File: src/rtl/fetch_stage_pkg.sv
// Shared definitions for the instruction-fetch stage: widths, reset vector,
// immediate-flag position, FSM encoding and the bubble constant.
package fetch_stage_pkg;

    localparam int unsigned DEF_ADDR_W  = 32;
    localparam int unsigned DEF_INSTR_W = 16;
    localparam int unsigned DEF_IMM_BIT = 0;
    localparam logic [31:0] DEF_RST_VEC = 32'h0000_0000;

    // An empty IF/ID slot carries an all-zero instruction word
    localparam logic [DEF_INSTR_W-1:0] BUBBLE_INSTR = '0;

    typedef enum logic [1:0] {
        ST_RST_HI    = 2'd0,
        ST_RST_LO    = 2'd1,
        ST_FETCH     = 2'd2,
        ST_FETCH_IMM = 2'd3
    } fetch_state_t;

endpackage

File: src/rtl/fetch_stage_if.sv
// Fetch-stage bus: pipeline control in, instruction-memory port, IF/ID outputs.
// master = fetch stage, slave = surrounding pipeline / memory.
interface fetch_stage_if #(
    parameter int unsigned ADDR_W  = 32,
    parameter int unsigned INSTR_W = 16
);
    logic               stall;
    logic               flush;
    logic [ADDR_W-1:0]  branch_target;
    logic [ADDR_W-1:0]  imem_addr;
    logic [INSTR_W-1:0] imem_data;
    logic [ADDR_W-1:0]  pc;
    logic [INSTR_W-1:0] if_id_instr;
    logic [INSTR_W-1:0] if_id_imm;
    logic [ADDR_W-1:0]  if_id_pc_next;
    logic               if_id_valid;

    modport master (
        input  stall, flush, branch_target, imem_data,
        output imem_addr, pc, if_id_instr, if_id_imm, if_id_pc_next, if_id_valid
    );

    modport slave (
        output stall, flush, branch_target, imem_data,
        input  imem_addr, pc, if_id_instr, if_id_imm, if_id_pc_next, if_id_valid
    );
endinterface

File: src/rtl/fetch_stage_if_id_reg.sv
// IF/ID pipeline register. bubble wins over load; with neither it holds.
module if_id_reg #(
    parameter int unsigned ADDR_W  = 32,
    parameter int unsigned INSTR_W = 16
) (
    input  logic               clk,
    input  logic               rst,
    input  logic               load,
    input  logic               bubble,
    input  logic [INSTR_W-1:0] instr_in,
    input  logic [INSTR_W-1:0] imm_in,
    input  logic [ADDR_W-1:0]  pc_next_in,
    output logic [INSTR_W-1:0] instr,
    output logic [INSTR_W-1:0] imm,
    output logic [ADDR_W-1:0]  pc_next,
    output logic               valid
);

    // Register the decoded slot, clearing it on bubble or reset
    always_ff @(posedge clk or posedge rst) begin
        if (rst) begin
            instr   <= '0;
            imm     <= '0;
            pc_next <= '0;
            valid   <= 1'b0;
        end else if (bubble) begin
            instr   <= '0;
            imm     <= '0;
            pc_next <= '0;
            valid   <= 1'b0;
        end else if (load) begin
            instr   <= instr_in;
            imm     <= imm_in;
            pc_next <= pc_next_in;
            valid   <= 1'b1;
        end
    end

endmodule

File: src/rtl/fetch_stage.sv
// Instruction-fetch stage: owns the PC, loads it from the reset vector, and
// assembles one- or two-word instructions into the IF/ID register.
//
//   state        | meaning
//   -------------+-----------------------------------------------------
//   ST_RST_HI    | read reset-vector high word into pc[31:16]
//   ST_RST_LO    | read reset-vector low word into pc[15:0]
//   ST_FETCH     | fetch first word of an instruction at pc
//   ST_FETCH_IMM | fetch immediate word at pc for the held instruction
module fetch_stage
    import fetch_stage_pkg::*;
#(
    parameter int unsigned       ADDR_W  = DEF_ADDR_W,
    parameter int unsigned       INSTR_W = DEF_INSTR_W,
    parameter int unsigned       IMM_BIT = DEF_IMM_BIT,
    parameter logic [ADDR_W-1:0] RST_VEC = DEF_RST_VEC
) (
    input logic          clk,
    input logic          rst,
    fetch_stage_if.master bus
);

    // The reset vector is split into exactly two memory words
    localparam int unsigned HI_LSB = ADDR_W - INSTR_W;

    fetch_state_t       state_q, state_d;
    logic [ADDR_W-1:0]  pc_q, pc_d;
    logic [INSTR_W-1:0] hold_q, hold_d;
    logic [ADDR_W-1:0]  pc_inc;
    logic               ld, bub;
    logic [INSTR_W-1:0] instr_d, imm_d;

    assign pc_inc = pc_q + ADDR_W'(1);
    assign bus.pc = pc_q;

    // State, PC and held first word
    always_ff @(posedge clk or posedge rst) begin
        if (rst) begin
            state_q <= ST_RST_HI;
            pc_q    <= '0;
            hold_q  <= '0;
        end else begin
            state_q <= state_d;
            pc_q    <= pc_d;
            hold_q  <= hold_d;
        end
    end

    // Next-state, memory address and IF/ID controls; flush beats stall
    always_comb begin
        state_d       = state_q;
        pc_d          = pc_q;
        hold_d        = hold_q;
        ld            = 1'b0;
        bub           = 1'b0;
        instr_d       = bus.imem_data;
        imm_d         = '0;
        bus.imem_addr = pc_q;
        case (state_q)
            ST_RST_HI: begin
                bus.imem_addr              = RST_VEC;
                pc_d[ADDR_W-1:HI_LSB]      = bus.imem_data;
                state_d                    = ST_RST_LO;
            end
            ST_RST_LO: begin
                bus.imem_addr              = RST_VEC + ADDR_W'(1);
                pc_d[INSTR_W-1:0]          = bus.imem_data;
                state_d                    = ST_FETCH;
            end
            ST_FETCH: begin
                if (bus.flush) begin
                    pc_d    = bus.branch_target;
                    hold_d  = '0;
                    bub     = 1'b1;
                    state_d = ST_FETCH;
                end else if (!bus.stall) begin
                    pc_d = pc_inc;
                    if (bus.imem_data[IMM_BIT]) begin
                        hold_d  = bus.imem_data;
                        bub     = 1'b1;
                        state_d = ST_FETCH_IMM;
                    end else begin
                        ld = 1'b1;
                    end
                end
            end
            ST_FETCH_IMM: begin
                if (bus.flush) begin
                    pc_d    = bus.branch_target;
                    hold_d  = '0;
                    bub     = 1'b1;
                    state_d = ST_FETCH;
                end else if (!bus.stall) begin
                    ld      = 1'b1;
                    instr_d = hold_q;
                    imm_d   = bus.imem_data;
                    pc_d    = pc_inc;
                    state_d = ST_FETCH;
                end
            end
            default: state_d = ST_RST_HI;
        endcase
    end

    if_id_reg #(
        .ADDR_W  (ADDR_W),
        .INSTR_W (INSTR_W)
    ) u_if_id (
        .clk        (clk),
        .rst        (rst),
        .load       (ld),
        .bubble     (bub),
        .instr_in   (instr_d),
        .imm_in     (imm_d),
        .pc_next_in (pc_inc),
        .instr      (bus.if_id_instr),
        .imm        (bus.if_id_imm),
        .pc_next    (bus.if_id_pc_next),
        .valid      (bus.if_id_valid)
    );

endmodule

File: src/flat_wrapper.sv
// flat-port wrapper written by rule: the top's interface ports become plain ports
module fetch_stage_flat import fetch_stage_pkg::*;
#(
    parameter int unsigned       ADDR_W  = DEF_ADDR_W,
    parameter int unsigned       INSTR_W = DEF_INSTR_W,
    parameter int unsigned       IMM_BIT = DEF_IMM_BIT,
    parameter logic [ADDR_W-1:0] RST_VEC = DEF_RST_VEC
)
  (clk, rst, bus_stall, bus_flush, bus_branch_target, bus_imem_data, bus_imem_addr, bus_pc, bus_if_id_instr, bus_if_id_imm, bus_if_id_pc_next, bus_if_id_valid);
  fetch_stage_if #(.ADDR_W(ADDR_W), .INSTR_W(INSTR_W)) bus_i ();
  input logic clk;
  input logic rst;
  input wire logic [$bits(bus_i.stall)-1:0] bus_stall;
  input wire logic [$bits(bus_i.flush)-1:0] bus_flush;
  input wire logic [$bits(bus_i.branch_target)-1:0] bus_branch_target;
  input wire logic [$bits(bus_i.imem_data)-1:0] bus_imem_data;
  output wire logic [$bits(bus_i.imem_addr)-1:0] bus_imem_addr;
  output wire logic [$bits(bus_i.pc)-1:0] bus_pc;
  output wire logic [$bits(bus_i.if_id_instr)-1:0] bus_if_id_instr;
  output wire logic [$bits(bus_i.if_id_imm)-1:0] bus_if_id_imm;
  output wire logic [$bits(bus_i.if_id_pc_next)-1:0] bus_if_id_pc_next;
  output wire logic [$bits(bus_i.if_id_valid)-1:0] bus_if_id_valid;
  assign bus_i.stall = bus_stall;
  assign bus_i.flush = bus_flush;
  assign bus_i.branch_target = bus_branch_target;
  assign bus_i.imem_data = bus_imem_data;
  assign bus_imem_addr = bus_i.imem_addr;
  assign bus_pc = bus_i.pc;
  assign bus_if_id_instr = bus_i.if_id_instr;
  assign bus_if_id_imm = bus_i.if_id_imm;
  assign bus_if_id_pc_next = bus_i.if_id_pc_next;
  assign bus_if_id_valid = bus_i.if_id_valid;
  fetch_stage #(.ADDR_W(ADDR_W), .INSTR_W(INSTR_W), .IMM_BIT(IMM_BIT), .RST_VEC(RST_VEC)) u_core (.clk(clk), .rst(rst), .bus(bus_i));
endmodule
File: config.mk
export PLATFORM = ihp-sg13g2
export DESIGN_NAME = fetch_stage_flat
export DESIGN_NICKNAME = d
export VERILOG_FILES = /design/src/rtl/fetch_stage_pkg.sv /design/src/rtl/fetch_stage_if.sv /design/src/rtl/fetch_stage_if_id_reg.sv /design/src/rtl/fetch_stage.sv /design/src/flat_wrapper.sv
export SDC_FILE = /design/constraint.sdc
export NUM_CORES = 1
export LEC_CHECK = 0
export BUFFER_PORTS_ARGS = -buffer_cell sg13g2_buf_4
export CAP_MARGIN = 20
export CELL_PAD_IN_SITES_DETAIL_PLACEMENT = 0
export CELL_PAD_IN_SITES_GLOBAL_PLACEMENT = 1
export CORE_UTILIZATION = 42
export DETAILED_ROUTE_END_ITERATION = 8
export GPL_TIMING_DRIVEN = 1
export PLACE_DENSITY_LB_ADDON = 0.1
export SYNTH_ARGS = -nofsm -noshare
export SYNTH_HDL_FRONTEND = slang
export SYNTH_SLANG_ARGS = --single-unit
export TNS_END_PERCENT = 5
File: constraint.sdc
create_clock -name clk -period 3.4 [get_ports clk]
set_input_delay 0.34 -clock clk [delete_from_list [all_inputs] [get_ports clk]]
set_output_delay 0.34 -clock clk [all_outputs]
set_load 0.02 [all_outputs]
==> results.yml, run 1 <==
status:
  status: "finished with violations"
  violations: "max-fanout violations"
floorplanning:
  rows: 43
  dieHeight_microns: 199
  dieArea_sq_um: 39600
  dieWidth_microns: 199
  core_area_sq_um: 26600
  ios: 181
  initial_core_util_pct: 42.4
  tapCellCount: 0
grt:
  grt-ovfl-total: 0
  groute.usage.overall_pct: 11.1
  grt_antenna_before_repair: 0
  grt_max_degree: 17
  grt_pass1_wl_microns: 49000
  grt_pass1_vias: 6504
job:
  maxCapViolCount: 0
power_and_ir_drop:
  p_seq_share_pct: 44.1
  switching_share_pct: 21.8
  leakage_nw: 820
  p_comb_share_pct: 15.1
  cellPowerDensity_nw_per_um2: 313
  p_sw_mw: 1.05
  internal_power_mw: 3.77
  clock_power_share_pct: 40.8
  peakVddDrop_mv: 4.46
route:
  wl_per_cell_microns: 34.4
  drc: 0
  dr.pass1.iters: 5
  vias: 6081
  first_iter_violations: 338
  drt-total-wl_microns: 32600
  viasPerCell: 6.41
  ant_nets: 0
clock_network:
  clk_pin_slew_worst_paths_ns: 0.02
  cts_resized: 0
  cts_made_buffers: 49
  cts-root-buf: "buf_8"
  cts_max_level: 5
  cts_setup_buffers: 0
  clk_latency_ns: 0.37
  cts_hold_buf: 0
  cts_tree: "built"
  cts.sinks: 115
  cts.path.max_buffers: 3
synth:
  yosysMostFrequentCell: "dfrbpq_1"
  synth_area_per_cell_sq_um: 16.3
  synth_cells: 694
  ys_ff_latch: 115
  synthesis.area_sq_um: 11300
  ys_types: 30
  yosys-top-cells-count: "dfrbpq_1 (115), a22oi_1 (68), inv_1 (61)"
  synth_fp_nets: 746
  yosys.area.top_type: "dfrbpq_1"
  synthFlopType: "dfrbpq_1"
  synth_top_area_share_pct: 49.9
  synth_warnings: 1
  ys_seq_area_share_pct: 49.9
  synthTopCellsByArea: "dfrbpq_1 (50%), a22oi_1 (6.5%), o21ai_1 (4.8%)"
setup_path:
  cp-end-kind: "flop"
  worstPathMaxFanout: 8
  cpPeakStageDelay_ns: 0.47
  crit_slowest_cell: "nor4_1"
  rr_endpoint: "u_core.bus.pc[13]"
  worstPathCellList: "nand4_1, nor4_1, buf_1, and4_1, a221oi_1, o21ai_1"
  reg2reg_slack_ns: 1.34
  arrival_ns: 2.26
  cp-start-kind: "flop"
  critPathKind: "reg -> reg"
  cp_top_family: "simple AND/OR/NAND/NOR gates"
  crit_buf_inv: 1
  worstPathRequired_ns: 3.60
  reg2regPathDepth: 6
  r2r-start: "u_core.bus.pc[1]"
timing:
  fin_crit_ns: 2.06
  fin_crit_sh_pct: 60.6
  finalSetupTns_ns: 0
  final-hold-violation-count: 0
  worstMarginPinSlew_ns: 0.459
  rsz0062_at_grt: "no"
  hold_slack_ns: 0.188
  setup_viol: 0
  clock_skew_ns: 0.00702
  fmax_mhz: 485
  slew_headroom_pct: 81.7
  report.final.slew_viol_count: 0
  drv_fanout: 1
layout:
  syn_to_final_growth_pct: 36.5
  postLayoutCoreUtil_pct: 57.9
  diodes: 0
  nets: 990
  drive_gt1_share_pct: 24.7
place:
  place.gp.congestion: 0.559
  dp_hpwl_microns: 25600
  io_buffers: 180
worst_hold_path:
  min_from: "bus_branch_target[23]"
  holdPathEnd: "u_core.bus.pc[23]"
  hold_class: "in -> reg"
  holdPathStages: 3
worst reg2reg max path, stage by stage, from the launching register on:
cell and delay (ns):
dfrbpq_1 0.27, nand4_1 0.39, nor4_1 0.47, buf_1 0.24
and4_1 0.24, a221oi_1 0.10, o21ai_1 0.19
worst max-delay path by stage:
stage | from | end | slack, ns | cells past startpoint
after floorplan | rst | u_core.bus.pc[0] | 0.88 | 1
after global placement | u_core.bus.pc[1] | u_core.bus.pc[13] | 1.56 | 6
after detailed placement | u_core.bus.pc[1] | u_core.bus.pc[13] | 1.47 | 6
after CTS | u_core.bus.pc[1] | u_core.bus.pc[13] | 1.46 | 6
after global routing | u_core.bus.pc[1] | u_core.bus.pc[13] | 1.28 | 6
final | u_core.bus.pc[1] | u_core.bus.pc[13] | 1.34 | 6
state kept, by name, indices dropped and copies added (netlist names):
register                cells
u_core.u_if_id.valid        1
u_core.hold_q              16
u_core.state_q              2
u_core.u_if_id.pc_next     32
u_core.u_if_id.instr       16
u_core.bus.pc              32
u_core.u_if_id.imm         16
through the flow:
stage	worst slack, ns	cells	power [mW]	instance area [sq um]
3_3_place_gp	1.56	887	2.86	13800
4_1_cts	1.46	949	4.83	15400
5_1_grt	1.28	949	4.98	15400
6_report	1.34	949	4.82	15400
3_5_place_dp	1.47	887	2.87	13800
2_1_floorplan	0.880	694	2.51	11300
cells in the final DEF, fill, tap and decap left out:
master,instances
nand3b_1,9
nor2_1,23
nor4_2,3
nor2b_1,3
o21ai_1,60
and4_1,3
a221oi_1,7
nand2_1,47
and2_1,36
nand4_1,13
or3_1,5
nor4_1,5
mux2_1,19
nand3_1,46
and3_1,6
a22oi_1,68
buf_2,2
nor3_1,15
nand2b_1,8
a21o_1,12
or4_1,2
buf_16,16
buf_1,81
or2_1,2
buf_4,180
buf_8,33
dfrbpq_1,115
xor2_1,13
inv_1,74
xnor2_1,17
a21oi_1,26
power by group through the flow:
stage	Combinational, mW	Clock (mW)	Sequential (mW)
finish	0.728	1.96	2.12
CTS	0.735	1.97	2.12
global placement	0.728	0	2.13
detailed placement	0.732	0	2.14
global route	0.786	2.06	2.14
floorplan	0.340	0	2.17
kinds of logic (layout without fill, tap and decap cells):
| family | after synthesis | in the layout | synth area share, % |
|---|---|---|---|
| DFF | 115 | 115 | 49.9 |
| buffers and inverters | 131 | 386 | 8.92 |
| and+or+nand+nor | 226 | 226 | 18.6 |
| AOI/OAI and AO/OA | 173 | 173 | 15.7 |
| muxes | 19 | 19 | 3.05 |
| xor gates and xnor gates | 30 | 30 | 3.86 |
layout make-up:
| cell class | count | area (sq um) |
|---|---|---|
| fill | 1448 | 11200 |
| multi-input combinational | 448 | 4650 |
| clock inverter | 13 | 70.8 |
| inverter | 61 | 332 |
| timing repair buffer | 263 | 3220 |
| clock buffer | 49 | 1500 |
| sequential | 115 | 5630 |
metal layers:
metal	up-vias	global-route usage (%)	routed length (microns)
Metal1	3007	-	-
Metal2	2931	26.3	16400
Metal3	139	18.3	15100
Metal4	4	0.660	1060
Metal5	-	0	58
(Power assumes the default switching activity.)
==> run 2: changes to the inputs <==
clock period = 2.1 ns   (was 3.4 ns; I/O delays follow)
==> results.yml, run 2 (synthesized netlist as in run 1, its figures left out) <==
place:
  placed_area_sq_um: 13900
  place.gp.congestion: 0.554
  place_ws_ns: 0.357
  io_buffers: 180
  dp_hpwl_microns: 25400
  dp.cells: 896
floorplanning:
  dieArea_sq_um: 39600
  dieHeight_microns: 199
  dieWidth_microns: 199
  tapCellCount: 0
  rows: 43
  ios: 181
  initial_core_util_pct: 42.4
  core_area_sq_um: 26600
clock_network:
  cts_hold_buf: 0
  cts_setup_buffers: 0
  cts.path.max_buffers: 3
  cts_tree: "built"
  clk_pin_slew_worst_paths_ns: 0.02
  cts_max_level: 5
  clk_latency_ns: 0.37
  cts.sinks: 115
  cts_resized: 0
  cts_made_buffers: 49
  cts-root-buf: "buf_8"
setup_path:
  critPathKind: "reg -> reg"
  crit_slowest_cell: "nor4_1"
  reg2regPathDepth: 6
  worstPathMaxFanout: 8
  r2r-start: "u_core.bus.pc[1]"
  cpPeakStageDelay_ns: 0.56
  cp-end-kind: "flop"
  crit_buf_inv: 1
  worstPathRequired_ns: 2.34
  rr_endpoint: "u_core.u_if_id.pc_next[10]"
  arrival_ns: 2.06
  cp_top_family: "simple AND/OR/NAND/NOR gates"
  reg2reg_slack_ns: 0.28
  worstPathCellList: "nand4_1, nor4_1, buf_1, nand2_1, xor2_1, o21ai_1"
  cp-start-kind: "flop"
layout:
  diodes: 0
  finalNonFillerCells: 958
  syn_to_final_growth_pct: 37.2
  postLayoutCoreUtil_pct: 58.2
  drive_gt1_share_pct: 25.1
  final_common_cell: "buf_4"
  nets: 999
  final_cell_mix: "buf_4 (181), dfrbpq_1 (115), buf_1 (85), inv_1 (73), a22oi_1 (68)"
  design_area_sq_um: 15500
timing:
  worst_slack_ns: 0.285
  final-hold-violation-count: 0
  hold_slack_ns: 0.0469
  fin_crit_sh_pct: 86.4
  setup_viol: 0
  drv_fanout: 1
  fin_crit_ns: 1.82
  clock_skew_ns: 0.00475
  fmax_mhz: 551
  rsz0062_at_grt: "no"
  worstMarginPinSlew_ns: 0.598
  finalSetupTns_ns: 0
  slew_headroom_pct: 76.2
  report.final.slew_viol_count: 0
worst_hold_path:
  hold_class: "in -> reg"
  holdPathStages: 3
  holdPathEnd: "u_core.u_if_id.imm[0]"
  min_from: "bus_imem_data[0]"
route:
  drt-total-wl_microns: 32700
  viasPerCell: 6.32
  vias: 6051
  dr.pass1.iters: 4
  drc: 0
  first_iter_violations: 356
  ant_nets: 0
  wl_per_cell_microns: 34.1
status:
  status: "finished with violations"
  violations: "max-fanout violations"
job:
  maxCapViolCount: 0
power_and_ir_drop:
  cellPowerDensity_nw_per_um2: 505
  peakVddDrop_mv: 13.5
  fin_total_pwr_mw: 7.82
  leakage_nw: 816
grt:
  grt-ovfl-total: 0
  grt_pass1_vias: 6386
  grt_pass1_wl_microns: 48300
  grt_max_degree: 17
  grt_antenna_before_repair: 0
  groute.usage.overall_pct: 11.0
==> run 2: changes by cell type in the layout (fill, tap and decap cells not counted) <==
cell	change
buf_2	+4
inv_1	-1
inv_2	+1
buf_4	+1
buf_1	+4
==> run 2: tightest hold or removal path, cell delays in order <==
cell,delay (ns)
buf_4,0.07
a22oi_1,0.06
inv_1,0.03
==> run 2: power by group <==
group          internal, mW  switching, mW
sequential             3.28          0.152
combinational         0.550          0.640
clock                  2.27          0.928
==> run 2: layer usage <==
metal	part of all wire [%]	GRT usage, %	wire (microns)	vias to the layer above
Metal1	-	-	-	3026
Metal2	51	26.4	16500	2903
Metal3	46	18.0	15000	122
Metal4	3.3	0.414	1090	0
Metal5	0	0	0	-
==> run 2: cell type report <==
class,instances,area [sq um]
timing repair buffer,272,3300
sequential,115,5630
multi-input combinational,448,4650
fill,1449,11100
clock inverter,13,70.8
inverter,61,334
clock buffer,49,1500
==> run 2: worst max-delay path by stage <==
stage                                 from                         end  slack, ns  cells past startpoint
after CTS                 u_core.bus.pc[1]  u_core.u_if_id.pc_next[10]       0.34                      6
final                     u_core.bus.pc[1]  u_core.u_if_id.pc_next[10]       0.28                      6
after detailed placement  u_core.bus.pc[1]  u_core.u_if_id.pc_next[10]       0.36                      6
after floorplan                        rst            u_core.bus.pc[0]       0.67                      1
after global placement    u_core.bus.pc[1]  u_core.u_if_id.pc_next[10]       0.45                      6
after global routing      u_core.bus.pc[1]  u_core.u_if_id.pc_next[10]       0.17                      6
==> run 3: changes to the inputs <==
CORE_MARGIN = 20   (was default)
==> results.yml, run 3 (synthesized netlist as in run 1, its figures left out) <==
floorplanning:
  rows: 42
  tapCellCount: 0
  ios: 181
  dieArea_sq_um: 41600
  initial_core_util_pct: 43.4
  dieWidth_microns: 204
  dieHeight_microns: 204
  core_area_sq_um: 26000
place:
  io_buffers: 180
  placed_area_sq_um: 13900
  place_ws_ns: 0.366
  place.gp.congestion: 0.563
  dp_hpwl_microns: 26000
setup_path:
  cpPeakStageDelay_ns: 0.32
  worstPathMaxFanout: 8
  worstPathRequired_ns: 2.33
  crit_path_frequent_cell: "buf_1"
  crit_slowest_cell: "nand4_1"
  rr_endpoint: "u_core.u_if_id.pc_next[17]"
  reg2reg_slack_ns: 0.33
  critPathKind: "reg -> reg"
  reg2regPathDepth: 7
  r2r-start: "u_core.bus.pc[10]"
  arrival_ns: 2.01
  cp-end-kind: "flop"
  cp-start-kind: "flop"
  worstPathCellList: "nand4_1, nor4_2, buf_1, buf_1, nand3_1, xor2_1, o21ai_1"
clock_network:
  cts_max_level: 5
  cts_tree: "built"
  clk_latency_ns: 0.37
  cts_made_buffers: 49
  cts_hold_buf: 0
  cts-root-buf: "buf_8"
  cts_setup_buffers: 0
  cts_resized: 0
  cts.path.max_buffers: 3
  clk_pin_slew_worst_paths_ns: 0.02
  cts.sinks: 115
worst_hold_path:
  hold_class: "in -> reg"
  min_from: "bus_imem_data[0]"
  holdPathEnd: "u_core.u_if_id.imm[0]"
  holdPathStages: 3
power_and_ir_drop:
  leakage_nw: 776
  peakVddDrop_mv: 9.05
  fin_total_pwr_mw: 7.81
  cellPowerDensity_nw_per_um2: 504
timing:
  final-hold-violation-count: 0
  drv_fanout: 1
  fin_crit_ns: 1.77
  worstMarginPinSlew_ns: 0.422
  fmax_mhz: 564
  rsz0062_at_grt: "no"
  clock_skew_ns: 0.00462
  setup_viol: 0
  fin_crit_sh_pct: 84.5
  report.final.slew_viol_count: 0
  slew_headroom_pct: 83.2
  finalSetupTns_ns: 0
  worst_slack_ns: 0.326
route:
  first_iter_violations: 408
  drc: 0
  dr.pass1.iters: 4
  vias: 6141
  drt-total-wl_microns: 33100
  viasPerCell: 6.41
  wl_per_cell_microns: 34.5
  ant_nets: 0
grt:
  grt_max_degree: 17
  grt_pass1_wl_microns: 49400
  grt_pass1_vias: 6416
  groute.usage.overall_pct: 10.6
  grt-ovfl-total: 0
  grt_antenna_before_repair: 0
layout:
  fill_cells: 1400
  design_area_sq_um: 15500
  final_common_cell: "buf_4"
  drive_gt1_share_pct: 24.5
  multi_input_area_sq_um: 4650
  postLayoutCoreUtil_pct: 59.6
  syn_to_final_growth_pct: 37.1
  nets: 999
  final-seq-area_sq_um: 5630
  final_cell_mix: "buf_4 (180), dfrbpq_1 (115), buf_1 (90), inv_1 (73), a22oi_1 (68)"
  diodes: 0
status:
  status: "finished with violations"
  violations: "max-fanout violations"
job:
  maxCapViolCount: 0
==> run 3: critical path, delay by kind of cell, from the launching register on <==
| kind | cells | cell delay, ns |
|---|---|---|
| flip-flops | 1 | 0.26 |
| AND/OR/NAND/NOR | 3 | 0.81 |
| buffers and inverters | 2 | 0.30 |
| AO/OA/AOI/OAI | 1 | 0.11 |
| XOR/XNOR | 1 | 0.14 |
==> run 3: metrics by stage <==
step                hold WS, ns  std cells
floorplan                 0.277        694
global placement          0.276        896
CTS                      0.0367        958
global route             0.0418        958
detailed placement        0.281        896
finish                   0.0523        958
==> run 3: metal layers <==
layer | vias to the layer above | track usage, % | wire [microns]
Metal1 | 3019 | - | -
Metal2 | 2944 | 25.5 | 16300
Metal3 | 178 | 17.4 | 15400
Metal4 | 0 | 0.307 | 1360
Metal5 | - | 0 | 0
==> run 3: how the worst max path moves through the flow <==
stage	startpoint	end	slack, ns
after floorplan	rst	u_core.bus.pc[0]	0.67
after global placement	u_core.bus.pc[1]	u_core.bus.pc[13]	0.39
final	u_core.bus.pc[10]	u_core.u_if_id.pc_next[17]	0.33
after CTS	u_core.bus.pc[10]	u_core.u_if_id.pc_next[17]	0.36
after global routing	u_core.bus.pc[12]	u_core.u_if_id.pc_next[17]	0.19
after detailed placement	u_core.bus.pc[10]	u_core.u_if_id.pc_next[17]	0.37
==> run 3: final cells by class <==
| type | count | share of cell area [%] |
|---|---|---|
| clock buffers | 49 | 9.72 |
| clock inverters | 13 | 0.457 |
| inverters | 61 | 2.16 |
| multi-input cells | 448 | 30.0 |
| flip-flops and latches | 115 | 36.4 |
| repair buffers | 272 | 21.2 |
==> run 3: power breakdown <==
part,switching (mW),internal [mW]
Combinational,0.638,0.546
Sequential,0.157,3.28
Clock,0.911,2.27
